### src/rtl/mc_ctrl.sv
// mc_ctrl: multi-cycle instruction sequencer (FETCH/DECODE/EXEC/MEM/WB).
// Generates datapath strobes, flags undecodable instructions and counts
// retired instructions. Outputs are Moore-decoded from the state and the
// opcode/funct latched on DECODE exit. Exceptions: FETCH/EXEC strobes are
// qualified by mem_ready/zero, and DECODE uses the live opcode for the jump.
module mc_ctrl #(
   parameter int OP_W         = 6,
   parameter int FUNCT_W      = 6,
   parameter int ALUOP_W      = 3,
   parameter int CNT_W        = 16,
   parameter bit STRICT_FUNCT = 1'b1
) (
   input  logic               clk,
   input  logic               rst_n,
   input  logic [OP_W-1:0]    op,
   input  logic [FUNCT_W-1:0] funct,
   input  logic               zero,
   input  logic               mem_ready,
   output logic               ir_write,
   output logic               pc_write,
   output logic [1:0]         pc_src,
   output logic               mem_read,
   output logic               mem_write,
   output logic               reg_write,
   output logic               reg_dst,
   output logic               mem_to_reg,
   output logic               alu_src,
   output logic               ext_op,
   output logic [ALUOP_W-1:0] aluop,
   output logic               illegal,
   output logic [CNT_W-1:0]   instr_cnt,
   output logic [2:0]         state
);

   localparam logic [2:0] S_FETCH  = 3'd0;
   localparam logic [2:0] S_DECODE = 3'd1;
   localparam logic [2:0] S_EXEC   = 3'd2;
   localparam logic [2:0] S_MEM    = 3'd3;
   localparam logic [2:0] S_WB     = 3'd4;

   localparam logic [OP_W-1:0] OP_R     = OP_W'(6'b000000);
   localparam logic [OP_W-1:0] OP_ADDIU = OP_W'(6'b001001);
   localparam logic [OP_W-1:0] OP_ORI   = OP_W'(6'b001101);
   localparam logic [OP_W-1:0] OP_LW    = OP_W'(6'b100011);
   localparam logic [OP_W-1:0] OP_SW    = OP_W'(6'b101011);
   localparam logic [OP_W-1:0] OP_BEQ   = OP_W'(6'b000100);
   localparam logic [OP_W-1:0] OP_J     = OP_W'(6'b000010);

   localparam logic [FUNCT_W-1:0] FN_ADD  = FUNCT_W'(6'b100000);
   localparam logic [FUNCT_W-1:0] FN_ADDU = FUNCT_W'(6'b100001);
   localparam logic [FUNCT_W-1:0] FN_SUBU = FUNCT_W'(6'b100011);
   localparam logic [FUNCT_W-1:0] FN_AND  = FUNCT_W'(6'b100100);
   localparam logic [FUNCT_W-1:0] FN_OR   = FUNCT_W'(6'b100101);
   localparam logic [FUNCT_W-1:0] FN_SLT  = FUNCT_W'(6'b101010);

   localparam logic [ALUOP_W-1:0] ALU_ADD = ALUOP_W'(0);
   localparam logic [ALUOP_W-1:0] ALU_SUB = ALUOP_W'(1);
   localparam logic [ALUOP_W-1:0] ALU_AND = ALUOP_W'(2);
   localparam logic [ALUOP_W-1:0] ALU_OR  = ALUOP_W'(3);
   localparam logic [ALUOP_W-1:0] ALU_SLT = ALUOP_W'(4);

   logic [OP_W-1:0]    op_q;
   logic [FUNCT_W-1:0] funct_q;
   logic [2:0]         state_next;
   logic               illegal_next;
   logic               load_q;
   logic               cnt_inc;

   // True for every opcode the sequencer knows how to run.
   function automatic logic op_known(input logic [OP_W-1:0] o);
      return (o == OP_R) || (o == OP_ADDIU) || (o == OP_ORI) || (o == OP_LW) ||
             (o == OP_SW) || (o == OP_BEQ) || (o == OP_J);
   endfunction

   // True for every R-type funct with a dedicated ALU operation.
   function automatic logic funct_known(input logic [FUNCT_W-1:0] f);
      return (f == FN_ADD) || (f == FN_ADDU) || (f == FN_SUBU) ||
             (f == FN_AND) || (f == FN_OR) || (f == FN_SLT);
   endfunction

   // R-type funct to ALU op; anything unrecognised falls back to ADD,
   // which is what the lenient mode relies on.
   function automatic logic [ALUOP_W-1:0] funct_alu(input logic [FUNCT_W-1:0] f);
      logic [ALUOP_W-1:0] a;
      a = ALU_ADD;
      if (f == FN_SUBU) a = ALU_SUB;
      if (f == FN_AND)  a = ALU_AND;
      if (f == FN_OR)   a = ALU_OR;
      if (f == FN_SLT)  a = ALU_SLT;
      return a;
   endfunction

   // Next-state and strobe decode for the current state.
   always_comb begin
      state_next   = state;
      illegal_next = 1'b0;
      load_q       = 1'b0;
      cnt_inc      = 1'b0;
      ir_write     = 1'b0;
      pc_write     = 1'b0;
      pc_src       = 2'b00;
      mem_read     = 1'b0;
      mem_write    = 1'b0;
      reg_write    = 1'b0;
      reg_dst      = 1'b0;
      mem_to_reg   = 1'b0;
      alu_src      = 1'b0;
      ext_op       = 1'b0;
      aluop        = ALU_ADD;
      case (state)
         S_FETCH: begin
            mem_read = 1'b1;
            if (mem_ready) begin
               ir_write   = 1'b1;
               pc_write   = 1'b1;
               state_next = S_DECODE;
            end
         end
         S_DECODE: begin
            load_q = 1'b1;
            if (!op_known(op) || (STRICT_FUNCT && (op == OP_R) && !funct_known(funct))) begin
               illegal_next = 1'b1;
               state_next   = S_FETCH;
            end else if (op == OP_J) begin
               // Jump retires here: the target is ready straight from the IR.
               pc_write   = 1'b1;
               pc_src     = 2'b10;
               cnt_inc    = 1'b1;
               state_next = S_FETCH;
            end else begin
               state_next = S_EXEC;
            end
         end
         S_EXEC: begin
            case (op_q)
               OP_R: begin
                  aluop      = funct_alu(funct_q);
                  state_next = S_WB;
               end
               OP_ADDIU: begin
                  alu_src    = 1'b1;
                  ext_op     = 1'b1;
                  state_next = S_WB;
               end
               OP_ORI: begin
                  aluop      = ALU_OR;
                  alu_src    = 1'b1;
                  state_next = S_WB;
               end
               OP_LW, OP_SW: begin
                  alu_src    = 1'b1;
                  ext_op     = 1'b1;
                  state_next = S_MEM;
               end
               OP_BEQ: begin
                  aluop      = ALU_SUB;
                  pc_src     = 2'b01;
                  pc_write   = zero;
                  cnt_inc    = 1'b1;
                  state_next = S_FETCH;
               end
               default: state_next = S_FETCH;
            endcase
         end
         S_MEM: begin
            // Only lw and sw reach MEM; the strobe holds until memory answers.
            if (op_q == OP_LW) mem_read = 1'b1;
            else               mem_write = 1'b1;
            if (mem_ready) begin
               if (op_q == OP_LW) begin
                  state_next = S_WB;
               end else begin
                  cnt_inc    = 1'b1;
                  state_next = S_FETCH;
               end
            end
         end
         S_WB: begin
            reg_write  = 1'b1;
            reg_dst    = (op_q == OP_R);
            mem_to_reg = (op_q == OP_LW);
            cnt_inc    = 1'b1;
            state_next = S_FETCH;
         end
         default: state_next = S_FETCH;
      endcase
   end

   // State, latched instruction fields, illegal pulse and retire counter.
   always_ff @(posedge clk or negedge rst_n) begin
      if (!rst_n) begin
         state     <= S_FETCH;
         op_q      <= '0;
         funct_q   <= '0;
         illegal   <= 1'b0;
         instr_cnt <= '0;
      end else begin
         state   <= state_next;
         illegal <= illegal_next;
         if (load_q) begin
            op_q    <= op;
            funct_q <= funct;
         end
         if (cnt_inc) instr_cnt <= instr_cnt + CNT_W'(1);
      end
   end

endmodule

### config.mk
export PLATFORM = asap7
export DESIGN_NAME = mc_ctrl
export DESIGN_NICKNAME = d
export VERILOG_FILES = /design/src/rtl/mc_ctrl.sv
export SDC_FILE = /design/constraint.sdc
export NUM_CORES = 1
export LEC_CHECK = 0
export ABC_AREA = 1
export BUFFER_PORTS_ARGS = -buffer_cell BUFx2_ASAP7_75t_R
export CORE_ASPECT_RATIO = 0.5
export CORE_MARGIN = 0.75
export CORE_UTILIZATION = 55
export CORNER = TC
export DETAILED_ROUTE_END_ITERATION = 6
export PLACE_DENSITY = 0.8
export SKIP_LAST_GASP = 1
export SYNTH_ARGS = -nofsm -noshare
export SYNTH_HDL_FRONTEND = slang
export SYNTH_SLANG_ARGS = --single-unit
### constraint.sdc
# times in ps, capacitances in fF
create_clock -name clk -period 518 [get_ports clk]
set_input_delay 51.8 -clock clk [delete_from_list [all_inputs] [get_ports clk]]
set_output_delay 51.8 -clock clk [all_outputs]
set_load 3 [all_outputs]
After elaboration in Yosys (flattened, before gate mapping)
Cells that the tools add are included.
Storage, ports and cells
  output and inout port bits: 34
  word-level logic and storage cells: 96
  bits of input ports: 16
  register bits after elaboration: 32
Cells by class
  reduce and logical (&&, ||, !) cells: 23
  add/subtract/negate cells: 1
  eq/ne operators: 27
  multiplexer cells: 40
Operator list (number)
  equality test 6 bit, second input constant: 14
  equality test 6 x 4 -> 1 bit, second input constant: 4
  two-way mux 1 bit: 22
  two-way mux 3 bit: 7
  adder 16 x 1 -> 16 bit, second input constant: 1
  equality test 6 x 3 -> 1 bit, second input constant: 2
  logical NOT 6 bit: 2
  logical OR 1 bit: 12
  one-hot mux 3 bit (4 select lines): 1
  one-hot mux 3 bit (3 select lines): 1
  two-way mux 2 bit: 4
  equality test 3 x 2 -> 1 bit, second input constant: 2
  equality test 6 x 2 -> 1 bit, second input constant: 1
  one-hot mux 3 bit (2 select lines): 1
  OR reduction 3 bit: 2
  != test 2 bit, second input constant: 2
  one-hot mux 1 bit (4 select lines): 1
  one-hot mux 2 bit (2 select lines): 1
  OR reduction 4 bit: 1
  equality test 3 x 1 -> 1 bit, second input constant: 1
  equality test 3 bit, second input constant: 1
  logical NOT 3 bit: 1
  one-hot mux 1 bit (3 select lines): 1
  logical NOT 1 bit: 2
  other kinds (4): 4

Longest topological paths before layout
Gate-level depths: netlist (run 1).
  depth after elaboration: 11
  depth in mapped cells: 10
  depth with buffers taken out: 9

Worst setup path before layout (run 1)
Ideal clock, no wire load.
  path type: register to register
  from: register state[2]
  to: register instr_cnt[10]
  arrival: 264.8 ps
  library setup time: 24.0 ps
  cell stages (with the launch flop): 11
  clock period less this slack: 288.8 ps
  data required time: 494.0 ps
  path slack: 229.2 ps
  path through: DFFASRHQNx1 > INVx3 > NOR2x2 > NAND2x2 > NOR2x2 > NAND2x1 > NAND2x2 > NOR2x2 > BUFx12f > NAND2x2 > OAI21x1
On the way
  longest elaborated chain between the ends: 2
Ends and longest elaborated chain
  start: declaration: RTL line 32  | output logic [2:0] state
  start signal: assignment: RTL line 198  | state <= state_next;
  equality test 3 bit (tied with other cells): RTL line 110  | case (state)
  one-hot mux 1 bit (4 select lines) (*): RTL line 110
  end signal: assignment: RTL line 204  | if (cnt_inc) instr_cnt <= instr_cnt + CNT_W'(1);
  end: declaration: RTL line 31  | output logic [CNT_W-1:0] instr_cnt,
Mark *: on every way between the ends. The rest lies on a longest branch, timed or not.
A chain may end at the register's enable or synchronous reset.

Worst setup path in the final report (run 1)
  from: register state[2]
  to: register instr_cnt[11]
Same word-level chain as after synthesis.

==> summary.md, run 1 <==
| Metric | Value |
|---|---|
| DR iter-0 viols | 60 |
| Clock-pin slew reported for the worst setup and hold paths after clock tree synthesis | roughly 20 ps |
| Multi-input gate area in the final layout | 17.9 um^2 |
| Overall overflow remaining after global route | 0 |
| Clock sink total | 32 |
| Post-synthesis share of cell area spent on xor and xnor gates | 0.0730 |
| 1st-pass router iterations | 4 |
| Class of the most critical setup path | reg2reg |
| Setup_tns | 0 ps |
| Final nets | about 340 |
| Final Hold Fails | 0 |
| Initial core utilization | 0.560 |
| Number of gates on the worst path with buffers counted | 9 |
| Post-synthesis cell area | between 30 and 40 um^2 |
| Port-buffer cells | 49 |
| Worst endpoint data arrival time | 429 ps |
| Worst setup startpoint | state[2] |
| Worst setup timing slack at the placement stage | 124 ps |
| Highest achievable clock rate | roughly 2.5 GHz |
| Final-report max-slew violation count | 0 |
| Overall die area | 86.8 um^2 |
| Total of warnings raised by yosys | 1 |
| CP delay by family, top | simple AND/OR/NAND/NOR gates |
| Count of antenna diodes in the layout | 0 |
| Transition at the pin with the smallest max-transition slack | 171 ps |
| Total leakage power | approximately 27 nW |
| Remaining max-slew budget at the tightest pin | 0.465 |
| Count of buffering cells on the critical path with inverters included | 1 |
| Complex-gate fraction of the synthesized area | 0.144 |
| Setup slack of the most critical reg-to-reg path | roughly 120 ps |
| Fraction of final layout cells sized beyond drive strength 1 | 0.339 |
| Count of standard-cell rows | 20 |
| Number of vias in the routed layout | 2244 |
| DP Area | 38.3 um^2 |
| Die extent in x | 12.4 um |
| Unrepaired setup endpoints after global routing | false |
| Top Ports | 50 |
| Sequential area share after synthesis | 0.368 |
| Resize count post-CTS | 0 |
| Endpoint required time on the critical path | 550 ps |
| Average wire per cell in the routed design | 1.48 um |
| Flop and latch count out of synthesis | 32 |
| Critical Path Slowest Stage Cell | NOR2x2 |
| Nature of the critical path endpoint | flop |
| Buffer count from post-CTS setup fixing | 0 |
| Critical path peak fanout | 23 |
| Final HPWL from detailed placement | 445 um |
| Number of global-route vias before repair | between 2000 and 2500 |
| Worst reg2reg path depth | 9 |
| Post-DRT Antenna Nets | 0 |
| Final worst-path cycle share | 0.767 |
| Height of the die | 6.97 um |
| Largest net degree at the start of global routing | 33 |
| Total track usage | 0.0835 |
| Dominant combinational cell family by area after synthesis | simple AND/OR/NAND/NOR gates |
| Outcome | finished, final reports clean |
| Unique cell type count in the Yosys netlist | 32 |
| Avg Vias per Cell | 6.11 |
| Mean Syn Cell Area | 0.134 um^2 |
| Storage cell area | 12.1 um^2 |
| Top cells by area in the synthesized netlist | DFFASRHQNx1 (37%), NAND2x1 (6.9%), NOR2x1 (6.9%) |
| Worst-path cell chain | INVx3, NOR2x2, NAND2x2, NOR2x2, NAND2x1, NAND2x2, NOR2x2, NAND2x1, OAI21x1 |
| Global-route wire length before repair | 938 um |
| Power density cells | 8490 nW/um^2 |
| Area fraction in and, or, nand and nor cells after synthesis | 0.326 |
| Max capacitance violation total | 0 |
| CTS tree | built |
| Slowest Stage Delay on Critical Path | between 80 and 90 ps |
| Total non-filler cell area in the finished layout | between 30 and 40 um^2 |
| Number of filler instances in the final layout | 324 |
| Detailed-routed wire length on M3 | 275 um |
| Fraction of post-synthesis cell area in the top cell type by area | 0.368 |
| Clock latency on the worst-skew pair | about 54 ps |
| Worst Setup Start Kind | flop |
| Total number of H-tree levels | 2 |
| Reg-to-Reg End | instr_cnt[11] |
| Maximum ir drop on the vdd rail | a little over 6 mV |
| Clock Path Buffers | 2 |
| Min Clock Period, post-route | a little under 400 ps |
| Overall Power | 332 uW |
| M4 WL post-DR | 46 um |
| Hold crit path type | in2async |
| Final wirelength | roughly 540 um |
| Wire length on M2 | 196 um |
| Post-route setup slack | 121 ps |
| Post-synthesis share of cell area spent on full adders, half adders and majority gates | 0 |
| Synth area leader | DFFASRHQNx1 |
| Most numerous cell on the critical path | NOR2x2 |
| Clock skew after layout | 2.55 ps |
| Mapped Cells | 246 |
| Drc violations | 0 |
| Number of hold buffers added after CTS | 0 |
| Total CTS buffers | 5 |
| Standard cell core area | between 50 and 60 um^2 |
| Clock root cell | BUFx4 |
| Number of setup violations in the final report | 0 |
| Startpoint of the worst register-to-register path | state[2] |
| Last weighted congestion value of the routability-driven placer | around 0.51 |
| Synthesis-to-finish area growth | 18.7% |
-- power breakdown --
group / internal [mW] / switching (mW) / total (mW)
logic: 0.0706 / 0.0900 / 0.161
clock network: 0.0303 / 0.0238 / 0.0541
registers: 0.0944 / 0.0231 / 0.117
total: 0.195 / 0.137 / 0.332
-- sequential cells by signal, summed over array words and instances (netlist names) --
register	cells
op_q	6
instr_cnt	16
state	3
funct_q	6
illegal	1
-- synthesized netlist by cell type, drive strengths merged --
cell type	n
NOR3	2
AOI22	1
AOI21	5
INV	44
NAND2	37
OAI21	18
AO221	1
NAND3	6
OR4	1
BUF	6
AOI211	1
AND3	15
OR3	2
AO21	10
OA21	6
NOR2	30
AND5	3
DFFASRHQN	32
XNOR2	1
AND2	9
XOR2	14
TIEHI	1
OA211	1
-- worst register-to-register path: cells and delay by family, from the launching register on --
| family | cells | stage delay (ps) |
|---|---|---|
| buf+inv | 1 | 19 |
| flops | 1 | 76 |
| simple gates | 7 | 268 |
| compound gates | 1 | 13 |
-- worst max path at each step --
stage,end,slack [ps]
after detailed placement,instr_cnt[0],124
after global routing,instr_cnt[11],99
after CTS,instr_cnt[11],120
final,instr_cnt[11],121
after global placement,instr_cnt[0],134
after floorplan,instr_cnt[10],229
-- metal layers --
| layer | vias up | part of all wire | GRT usage |
|---|---|---|---|
| M1 | 899 | - | - |
| M2 | 1193 | 0.36 | 0.180 |
| M3 | 116 | 0.51 | 0.171 |
| M4 | 36 | 0.085 | 0.0277 |
| M5 | 0 | 0.044 | 0.0306 |
| M6 | 0 | 0 | 0 |
| M7 | - | 0 | 0 |
-- layout by cell type (no fill, tap or decap), drive strengths merged --
master / instances
NOR2: 30
AND2: 9
OR4: 1
AOI21: 5
INV: 44
OAI21: 18
OA21: 6
OA211: 1
XOR2: 14
BUF: 56
TIEHI: 32
NOR3: 2
NAND3: 6
NAND2: 37
DFFASRHQN: 32
AOI22: 1
AND5: 3
OR3: 2
AOI211: 1
XNOR2: 1
AO21: 10
AND3: 15
AO221: 1
-- cells by family after synthesis --
group	Yosys count
other	1
xor gates and xnor gates	15
buffers and inverters	50
DFF	32
and+or+nand+nor	105
AOI/OAI and AO/OA	43
-- stage by stage --
step | hold WS [ps] | cells | utilization
floorplan | 30.6 | 277 | -
global placement | 63.5 | 360 | 0.650
detailed placement | 63.0 | 360 | 0.650
CTS | 20.3 | 367 | 0.664
global route | 18.7 | 367 | 0.664
finish | 18.4 | 367 | 0.664
-- final cells by class --
cell class                      instances  share of cell area
Clock buffer                            7              0.0220
Inverter                               44              0.0533
Multi-Input combinational cell        163               0.458
Sequential cell                        32               0.310
Tap cell                               40              0.0298
Tie cell                               32              0.0358
Timing Repair Buffer                   49              0.0913
Power figures use the tool's default switching activity.
==> run 2: changes to the inputs <==
Settings changed: ABC_AREA 1 to 0, CORE_UTILIZATION 55 to 54, PLACE_DENSITY 0.8 to 0.81.
Clock period 518 ps to 410 ps, I/O delays scaled along.
==> run 2 against run 1 <==
- power down 18%
- wire length down 13%
- synthesized cell count down 23%
- critical path type is now reg2out
- global-route usage up 0.21 points
- clock power up 0.7%
- cell count down 16%
- clock skew up 1.2 ps
- sequential power up 6%
- count of clock-buffer cells in the layout up 1
- worst hold slack worse by 10 ps
- non-clock buffer count unchanged
- setup slack worse by 62 ps
==> summary.md, run 2 <==
| Metric | Value |
|---|---|
| Maximum ir drop on the vdd rail | 4.83 mV (-20%) |
| Standard cell core area | 48.0 um^2 (-18%) |
| Internal power summed over all cells | 171 uW (-12%) |
| Top flop regs | instr_cnt x16, funct_q x6, op_q x6 |
| Reported net switching power | 102 uW (-25%) |
| Top cells by area in the synthesized netlist | DFFASRHQNx1 (46%), INVx1 (6.5%), XNOR2x2 (4.9%) |
| Endpoint required time on the critical path | 369 ps (-181 ps) |
| Total non-filler cell area in the finished layout | 32.6 um^2 (-17%) |
| Class of the most critical setup path | reg2out |
| Cell Count Post-Placement | 301 (-16%) |
| Proportion of power drawn by flip-flops and latches | 0.455 (+0.101) |
| Transition at the pin with the smallest max-transition slack | 137 ps (-33.9 ps) |
| Clock Path Buffers | 2 (unchanged) |
| Setup_tns | 0 ps (unchanged) |
| Commonest non-fill, non-tap cells in the layout | BUFx2 (56), INVx1 (39), DFFASRHQNx1 (32), TIEHIx1 (32) |
| Synthesis-to-finish area growth | 23.5% |
| Flop and latch count out of synthesis | 32 (unchanged) |
| DP Area | 31.9 um^2 (-17%) |
| Count of standard-cell rows | 18 (-10%) |
| CTS tree | built |
| Worst setup timing slack at the placement stage | 73.0 ps (-51.1 ps) |
| Last weighted congestion value of the routability-driven placer | 0.520 (+1.1%) |
| Nature of the critical path endpoint | primary output |
| Clock latency on the worst-skew pair | 50 ps (-4 ps) |
| 1st-pass router iterations | 2 (-2) |
| Number of hold buffers added after CTS | 0 (unchanged) |
| Worst Setup Start Kind | flop |
| Overall die area | 73.4 um^2 (-15%) |
| Overall overflow remaining after global route | 0 (unchanged) |
| Max capacitance violation total | 0 (unchanged) |
| Fraction of final layout cells sized beyond drive strength 1 | 0.333 (-0.00612) |
| Min Clock Period, post-route | 351 ps |
| Fraction of post-synthesis cell area in the top cell type by area | 0.459 (+0.0912) |
| Post-route setup slack | 58.9 ps (-61.8 ps) |
| Largest register FFs | 16 (unchanged) |
| Number of vias in the routed layout | 1908 (-15%) |
| M4 WL post-DR | 41 um (-11%) |
| Detailed-routed wire length on M3 | 237 um (-14%) |
| Clock skew after layout | 3.79 ps (+1.24 ps) |
| Final Hold Fails | 0 (unchanged) |
| Unrepaired setup endpoints after global routing | false |
| Mapped Cells | 190 (-23%) |
| Mean Syn Cell Area | 0.139 um^2 (+3.8%) |
| Port-buffer cells | 49 (unchanged) |
| Clock-pin slew reported for the worst setup and hold paths after clock tree synthesis | 29 ps (+9 ps) |
| Initial core utilization | 0.550 (-0.00956) |
| Number of setup violations in the final report | 0 (unchanged) |
| Total track usage | 0.0856 (+0.00208) |
| Worst reg2reg path depth | 6 (-3) |
| DR iter-0 viols | 64 (+6.7%) |
| Sequential area share after synthesis | 0.459 (+0.0912) |
| Total leakage power | 24.9 nW (-8.9%) |
| Unique cell type count in the Yosys netlist | 30 (-6.3%) |
| Register bank with the most flops | instr_cnt |
| Final worst-path cycle share | 0.856 |
| Critical path peak fanout | 4 (-83%) |
| Height of the die | 6.45 um (-7.6%) |
| Dominant cell by count in the synthesized netlist | INVx1 |
| Largest net degree at the start of global routing | 33 (unchanged) |
| Most common cell after layout, fill and taps aside | BUFx2 |
| Power density cells | 8370 nW/um^2 (-1.4%) |
| Main flop type after synthesis | DFFASRHQNx1 |
| Final wirelength | 472 um (-13%) |
| Outcome | finished, final reports clean |
| Total number of H-tree levels | 2 (unchanged) |
| Number of global-route vias before repair | 1894 (-16%) |
| Drc violations | 0 (unchanged) |
| Highest achievable clock rate | 2.85 GHz |
| Resize count post-CTS | 0 (unchanged) |
| Remaining max-slew budget at the tightest pin | 0.571 (+0.106) |
| Share of power burned in combinational logic | 0.345 (-0.138) |
| Fraction of power spent switching nets | 0.374 (-0.0384) |
| Die extent in x | 11.4 um (-8.5%) |
| Avg Vias per Cell | 6.17 (+0.99%) |
| Clock sink total | 32 (unchanged) |
| Final HPWL from detailed placement | 381 um (-14%) |
| Worst endpoint data arrival time | 310 ps (-119 ps) |
| Final nets | 288 (-16%) |
| Total CTS buffers | 5 (unchanged) |
| Overall Power | 273 uW (-18%) |
| Most numerous cell types in the synthesized netlist | INVx1 (39), DFFASRHQNx1 (32), AND2x2 (14), AO21x1 (14), OR3x1 (11) |
| Synth area leader | DFFASRHQNx1 |
| Post-DRT Antenna Nets | 0 (unchanged) |
| Buffer count from post-CTS setup fixing | 0 (unchanged) |
| Total of warnings raised by yosys | 1 (unchanged) |
| Post-layout instance count excluding filler cells | 309 (-16%) |
| Final-report max-slew violation count | 0 (unchanged) |
| Wire length on M2 | 167 um (-15%) |
| Global-route wire length before repair | 793 um (-15%) |
| Top Ports | 50 (unchanged) |
| Average wire per cell in the routed design | 1.53 um (+3.4%) |
| Hold crit path type | in2async |
| Post-synthesis cell area | 26.4 um^2 (-20%) |
| Clock root cell | BUFx2 |
| Async SR Flop Fraction | 1.00 (unchanged) |
| Count of antenna diodes in the layout | 0 (unchanged) |
| Proportion of power drawn by the clock network | 0.200 (+0.037) |
[run 2: worst max-delay path: stages (launching register included)]
cell,delay (ps)
DFFASRHQNx1,76
AND4x1,43
AND3x1,33
AND4x1,36
AND2x2,23
AO221x1,24
BUFx2,23
[run 2: cells by family (layout without fill, tap and decap cells)]
group / after synthesis / in the layout / synth area share
other: 1 / 32 / 0.00166
flip-flops: 32 / 32 / 0.459
buffers and inverters: 44 / 96 / 0.0817
XOR/XNOR: 16 / 16 / 0.101
AO/OA/AOI/OAI: 27 / 27 / 0.104
AND/OR/NAND/NOR: 70 / 70 / 0.252
[run 2: path summary, 6_finish.rpt]
path | start | endpoint | slack, ps
max in group asynchronous | rst_n | funct_q[3] | 368
min reg2reg | instr_cnt[15] | instr_cnt[15] | 65
max | op_q[5] | aluop[0] | 59
min in group clk | funct[0] | funct_q[0] | 9
max reg2reg | state[2] | instr_cnt[4] | 68
min | rst_n | instr_cnt[4] | 8
[run 2: cell type report]
cell class                      instances  area, um^2
Clock buffer                            8       0.685
Fill cell                             287        15.4
Inverter                               39        1.71
Multi-Input combinational cell        113        12.1
Sequential cell                        32        12.1
Tap cell                               36        1.05
Tie cell                               32        1.40
Timing Repair Buffer                   49        3.57
[run 2: per-layer routing]
layer,GRT usage,share of wire,up-vias
M3,0.181,0.50,120
M5,0.0393,0.055,0
M4,0.0254,0.087,39
M2,0.174,0.35,997
M6,0,0,0
M7,0,0,-
M1,-,-,752
[run 2: power by group through the flow]
stage          clock [mW]  combinational [mW]  sequential (mW)
2_1_floorplan           0              0.0743            0.124
3_3_place_gp            0              0.0929            0.126
3_5_place_dp            0              0.0945            0.127
4_1_cts            0.0555              0.0948            0.124
5_1_grt            0.0587              0.0992            0.126
6_report           0.0545              0.0944            0.124
[run 2: metrics by stage]
stage | hold WS (ps) | utilization
floorplan | 19.8 | -
global placement | 65.5 | 0.665
detailed placement | 66.3 | 0.665
CTS | 7.75 | 0.679
global route | 3.71 | 0.679
finish | 8.46 | 0.679
==> run 3: changes to the inputs <==
Settings changed: GPL_TIMING_DRIVEN set to 0.
==> run 3 against run 2 <==
- cell count rose by 1.6%
- global-route usage fell by 0.14 points
- utilization rose by 0.94 points
- critical endpoint is now aluop[1]
- sequential share of layout area fell by 0.51 points
- via count rose by 1.8%
- final area rose by 1.4%
- non-clock buffer count rose by 5
- combinational power rose by 3.2%
- first-iteration DRC count fell by 31%
- flip-flop and latch count did not move
- wire length fell by 1.5%
- worst hold slack improved by 0.10 ps
==> summary.md, run 3 (same netlist as run 2, synthesis figures left out) <==
| Metric | Value |
|---|---|
| Buffer count from post-CTS setup fixing | 0 (unchanged) |
| Worst Setup Start Kind | flop |
| Number of vias in the routed layout | 1943 (+1.8%) |
| Register bank with the most flops | instr_cnt |
| Total leakage power | 25.7 nW (+3.4%) |
| Final Hold Fails | 0 (unchanged) |
| Global-route wire length before repair | 787 um (-0.76%) |
| Overall overflow remaining after global route | 0 (unchanged) |
| Highest achievable clock rate | 2.83 GHz (-0.71%) |
| Worst reg2reg path depth | 7 (+1) |
| Count of antenna diodes in the layout | 0 (unchanged) |
| Hold crit path type | in2reg |
| Clock-pin slew reported for the worst setup and hold paths after clock tree synthesis | 29 ps (about the same) |
| Post-DRT Antenna Nets | 0 (unchanged) |
| Outcome | finished, final reports clean |
| Internal power summed over all cells | 174 uW (+1.6%) |
| Proportion of power drawn by the clock network | 0.199 (about the same) |
| Number of hold buffers added after CTS | 0 (unchanged) |
| Final-report max-slew violation count | 0 (unchanged) |
| Reported net switching power | 103 uW (+1.2%) |
| Class of the most critical setup path | reg2out |
| Final HPWL from detailed placement | 375 um (-1.6%) |
| Initial core utilization | 0.550 (unchanged) |
| Clock skew after layout | 3.65 ps (-0.137 ps) |
| Final wirelength | 465 um (-1.5%) |
| Clock sink total | 32 (unchanged) |
| Height of the die | 6.45 um (unchanged) |
| Multi-input gate area in the final layout | 12.1 um^2 (unchanged) |
| Storage cell area | 12.1 um^2 (unchanged) |
| Count of standard-cell rows | 18 (unchanged) |
| Endpoint required time on the critical path | 369 ps (about the same) |
| Cell Count Post-Placement | 306 (+1.7%) |
| Share of power burned in combinational logic | 0.351 (+0.006) |
| Number of global-route vias before repair | 1836 (-3.1%) |
| Final nets | 293 (+1.7%) |
| Clock root cell | BUFx2 |
| Total number of H-tree levels | 2 (unchanged) |
| Nature of the critical path endpoint | primary output |
| Worst-path cell chain | AND4x1, AND3x1, AND4x1, AND2x2, AO32x1, BUFx2 |
| CP delay by family, top | simple AND/OR/NAND/NOR gates |
| Most numerous cell on the critical path | AND4x1 |
| Proportion of power drawn by flip-flops and latches | 0.450 (-0.005) |
| Power density cells | 8380 nW/um^2 (about the same) |
| Last weighted congestion value of the routability-driven placer | 0.514 (-1.3%) |
| Largest register FFs | 16 (unchanged) |
| Transition at the pin with the smallest max-transition slack | 139 ps (+1.56 ps) |
| Min Clock Period, post-route | 354 ps (+2.52 ps) |
| Hold endpoint | funct_q[0] |
| Worst endpoint data arrival time | 313 ps (+3 ps) |
| Die extent in x | 11.4 um (unchanged) |
| Standard cell core area | 48.0 um^2 (unchanged) |
| Commonest non-fill, non-tap cells in the layout | BUFx2 (59), INVx1 (39), DFFASRHQNx1 (32), TIEHIx1 (32) |
| Number of setup violations in the final report | 0 (unchanged) |
| Maximum ir drop on the vdd rail | 4.93 mV (+2.2%) |
| Clock latency on the worst-skew pair | 51 ps (about the same) |
| Top Ports | 50 (unchanged) |
| Avg Vias per Cell | 6.19 (+0.21%) |
| Post-layout instance count excluding filler cells | 314 (+1.6%) |
| Final worst-path cycle share | 0.863 (+0.00615) |
| Setup_tns | 0 ps (unchanged) |
| Max capacitance violation total | 0 (unchanged) |
| Remaining max-slew budget at the tightest pin | 0.566 (-0.00488) |
| 1st-pass router iterations | 2 (unchanged) |
| Fraction of final layout cells sized beyond drive strength 1 | 0.345 (+0.0120) |
| Overall Power | 277 uW (+1.5%) |
| Critical Path Slowest Stage Cell | DFFASRHQNx1 |
| Critical path peak fanout | 5 (+1) |
| Startpoint of the worst register-to-register path | op_q[1] |
| Fraction of power spent switching nets | 0.373 (-0.00106) |
| Total CTS buffers | 5 (unchanged) |
| Top flop regs | instr_cnt x16, funct_q x6, op_q x6 |
| Post-layout util | 0.689 (+0.00941) |
| Hold path cells | 2 |
| Slowest Stage Delay on Critical Path | 76 ps (about the same) |
| Synthesis-to-finish area growth | 25.2% |
| Setup slack of the most critical reg-to-reg path | 89 ps (+21 ps) |
| Port-buffer cells | 49 (unchanged) |
| Count of buffering cells on the critical path with inverters included | 1 (unchanged) |
| Total track usage | 0.0843 (-0.00135) |
| Largest net degree at the start of global routing | 33 (unchanged) |
| Average wire per cell in the routed design | 1.48 um (-3.1%) |
| CTS tree | built |
| Drc violations | 0 (unchanged) |
| Resize count post-CTS | 0 (unchanged) |
| Startpoint of the worst hold path | funct[0] |
| DR iter-0 viols | 44 (-31%) |
| Clock Path Buffers | 2 (unchanged) |
| Overall die area | 73.4 um^2 (unchanged) |
| Most common cell after layout, fill and taps aside | BUFx2 |
| Number of filler instances in the final layout | 263 (-8.4%) |
| Reg-to-Reg End | instr_cnt[2] |
| Unrepaired setup endpoints after global routing | false |
-- run 3: changes by cell type in the layout (fill, tap and decap cells not counted), sizes merged --
| cell | delta |
|---|---|
| BUF | +5 |
-- run 3: per-stage QoR --
| stage | setup slack [ps] | area [um^2] | hold WS (ps) |
|---|---|---|---|
| 3_5_place_dp | 91.0 | 32.4 | 66.5 |
| 6_report | 56.3 | 33.1 | 8.56 |
| 2_1_floorplan | 107 | 27.8 | 19.8 |
| 3_3_place_gp | 94.4 | 32.4 | 65.6 |
| 5_1_grt | 47.4 | 33.1 | 4.95 |
| 4_1_cts | 57.0 | 33.1 | 8.50 |
-- run 3: power groups by stage --
| stage | combinational, mW | sequential, mW | clock [mW] |
|---|---|---|---|
| floorplan | 0.0743 | 0.124 | 0 |
| global route | 0.103 | 0.126 | 0.0582 |
| detailed placement | 0.0973 | 0.127 | 0 |
| CTS | 0.0976 | 0.125 | 0.0555 |
| global placement | 0.0962 | 0.126 | 0 |
| finish | 0.0974 | 0.125 | 0.0552 |
-- run 3: routing by layer --
metal  track usage  vias to the layer above  wire length [um]
M7               0                        -                 0
M6               0                        0                 0
M5          0.0333                        0                23
M4          0.0260                       37                35
M3           0.167                      107               226
M2           0.188                     1037               180
M1               -                      762                 -
-- run 3: worst max-delay path by stage --
stage,start,depth (start not counted),end,slack (ps)
2_1_floorplan,op_q[1],7,instr_cnt[2],107
3_3_place_gp,op_q[1],7,instr_cnt[2],94
3_5_place_dp,op_q[1],7,instr_cnt[2],91
4_1_cts,op_q[4],6,aluop[0],57
5_1_grt,op_q[4],6,aluop[1],47
6_report,op_q[4],6,aluop[1],56
-- run 3: cell type report --
cell class	instances	share of cell area
Clock buffer	8	0.0207
Sequential cell	32	0.367
Buffer	5	0.0137
Timing Repair Buffer	49	0.108
Tap cell	36	0.0317
Inverter	39	0.0516
Multi-Input combinational cell	113	0.365
Tie cell	32	0.0423
-- run 3: worst reg2reg max path: stages, from the launching register on --
cell	delay, ps
DFFASRHQNx1	78
NOR2x1	20
AND5x1	56
OR3x1	23
AND4x2	48
BUFx6f	28
OR3x1	25
XNOR2x1	24
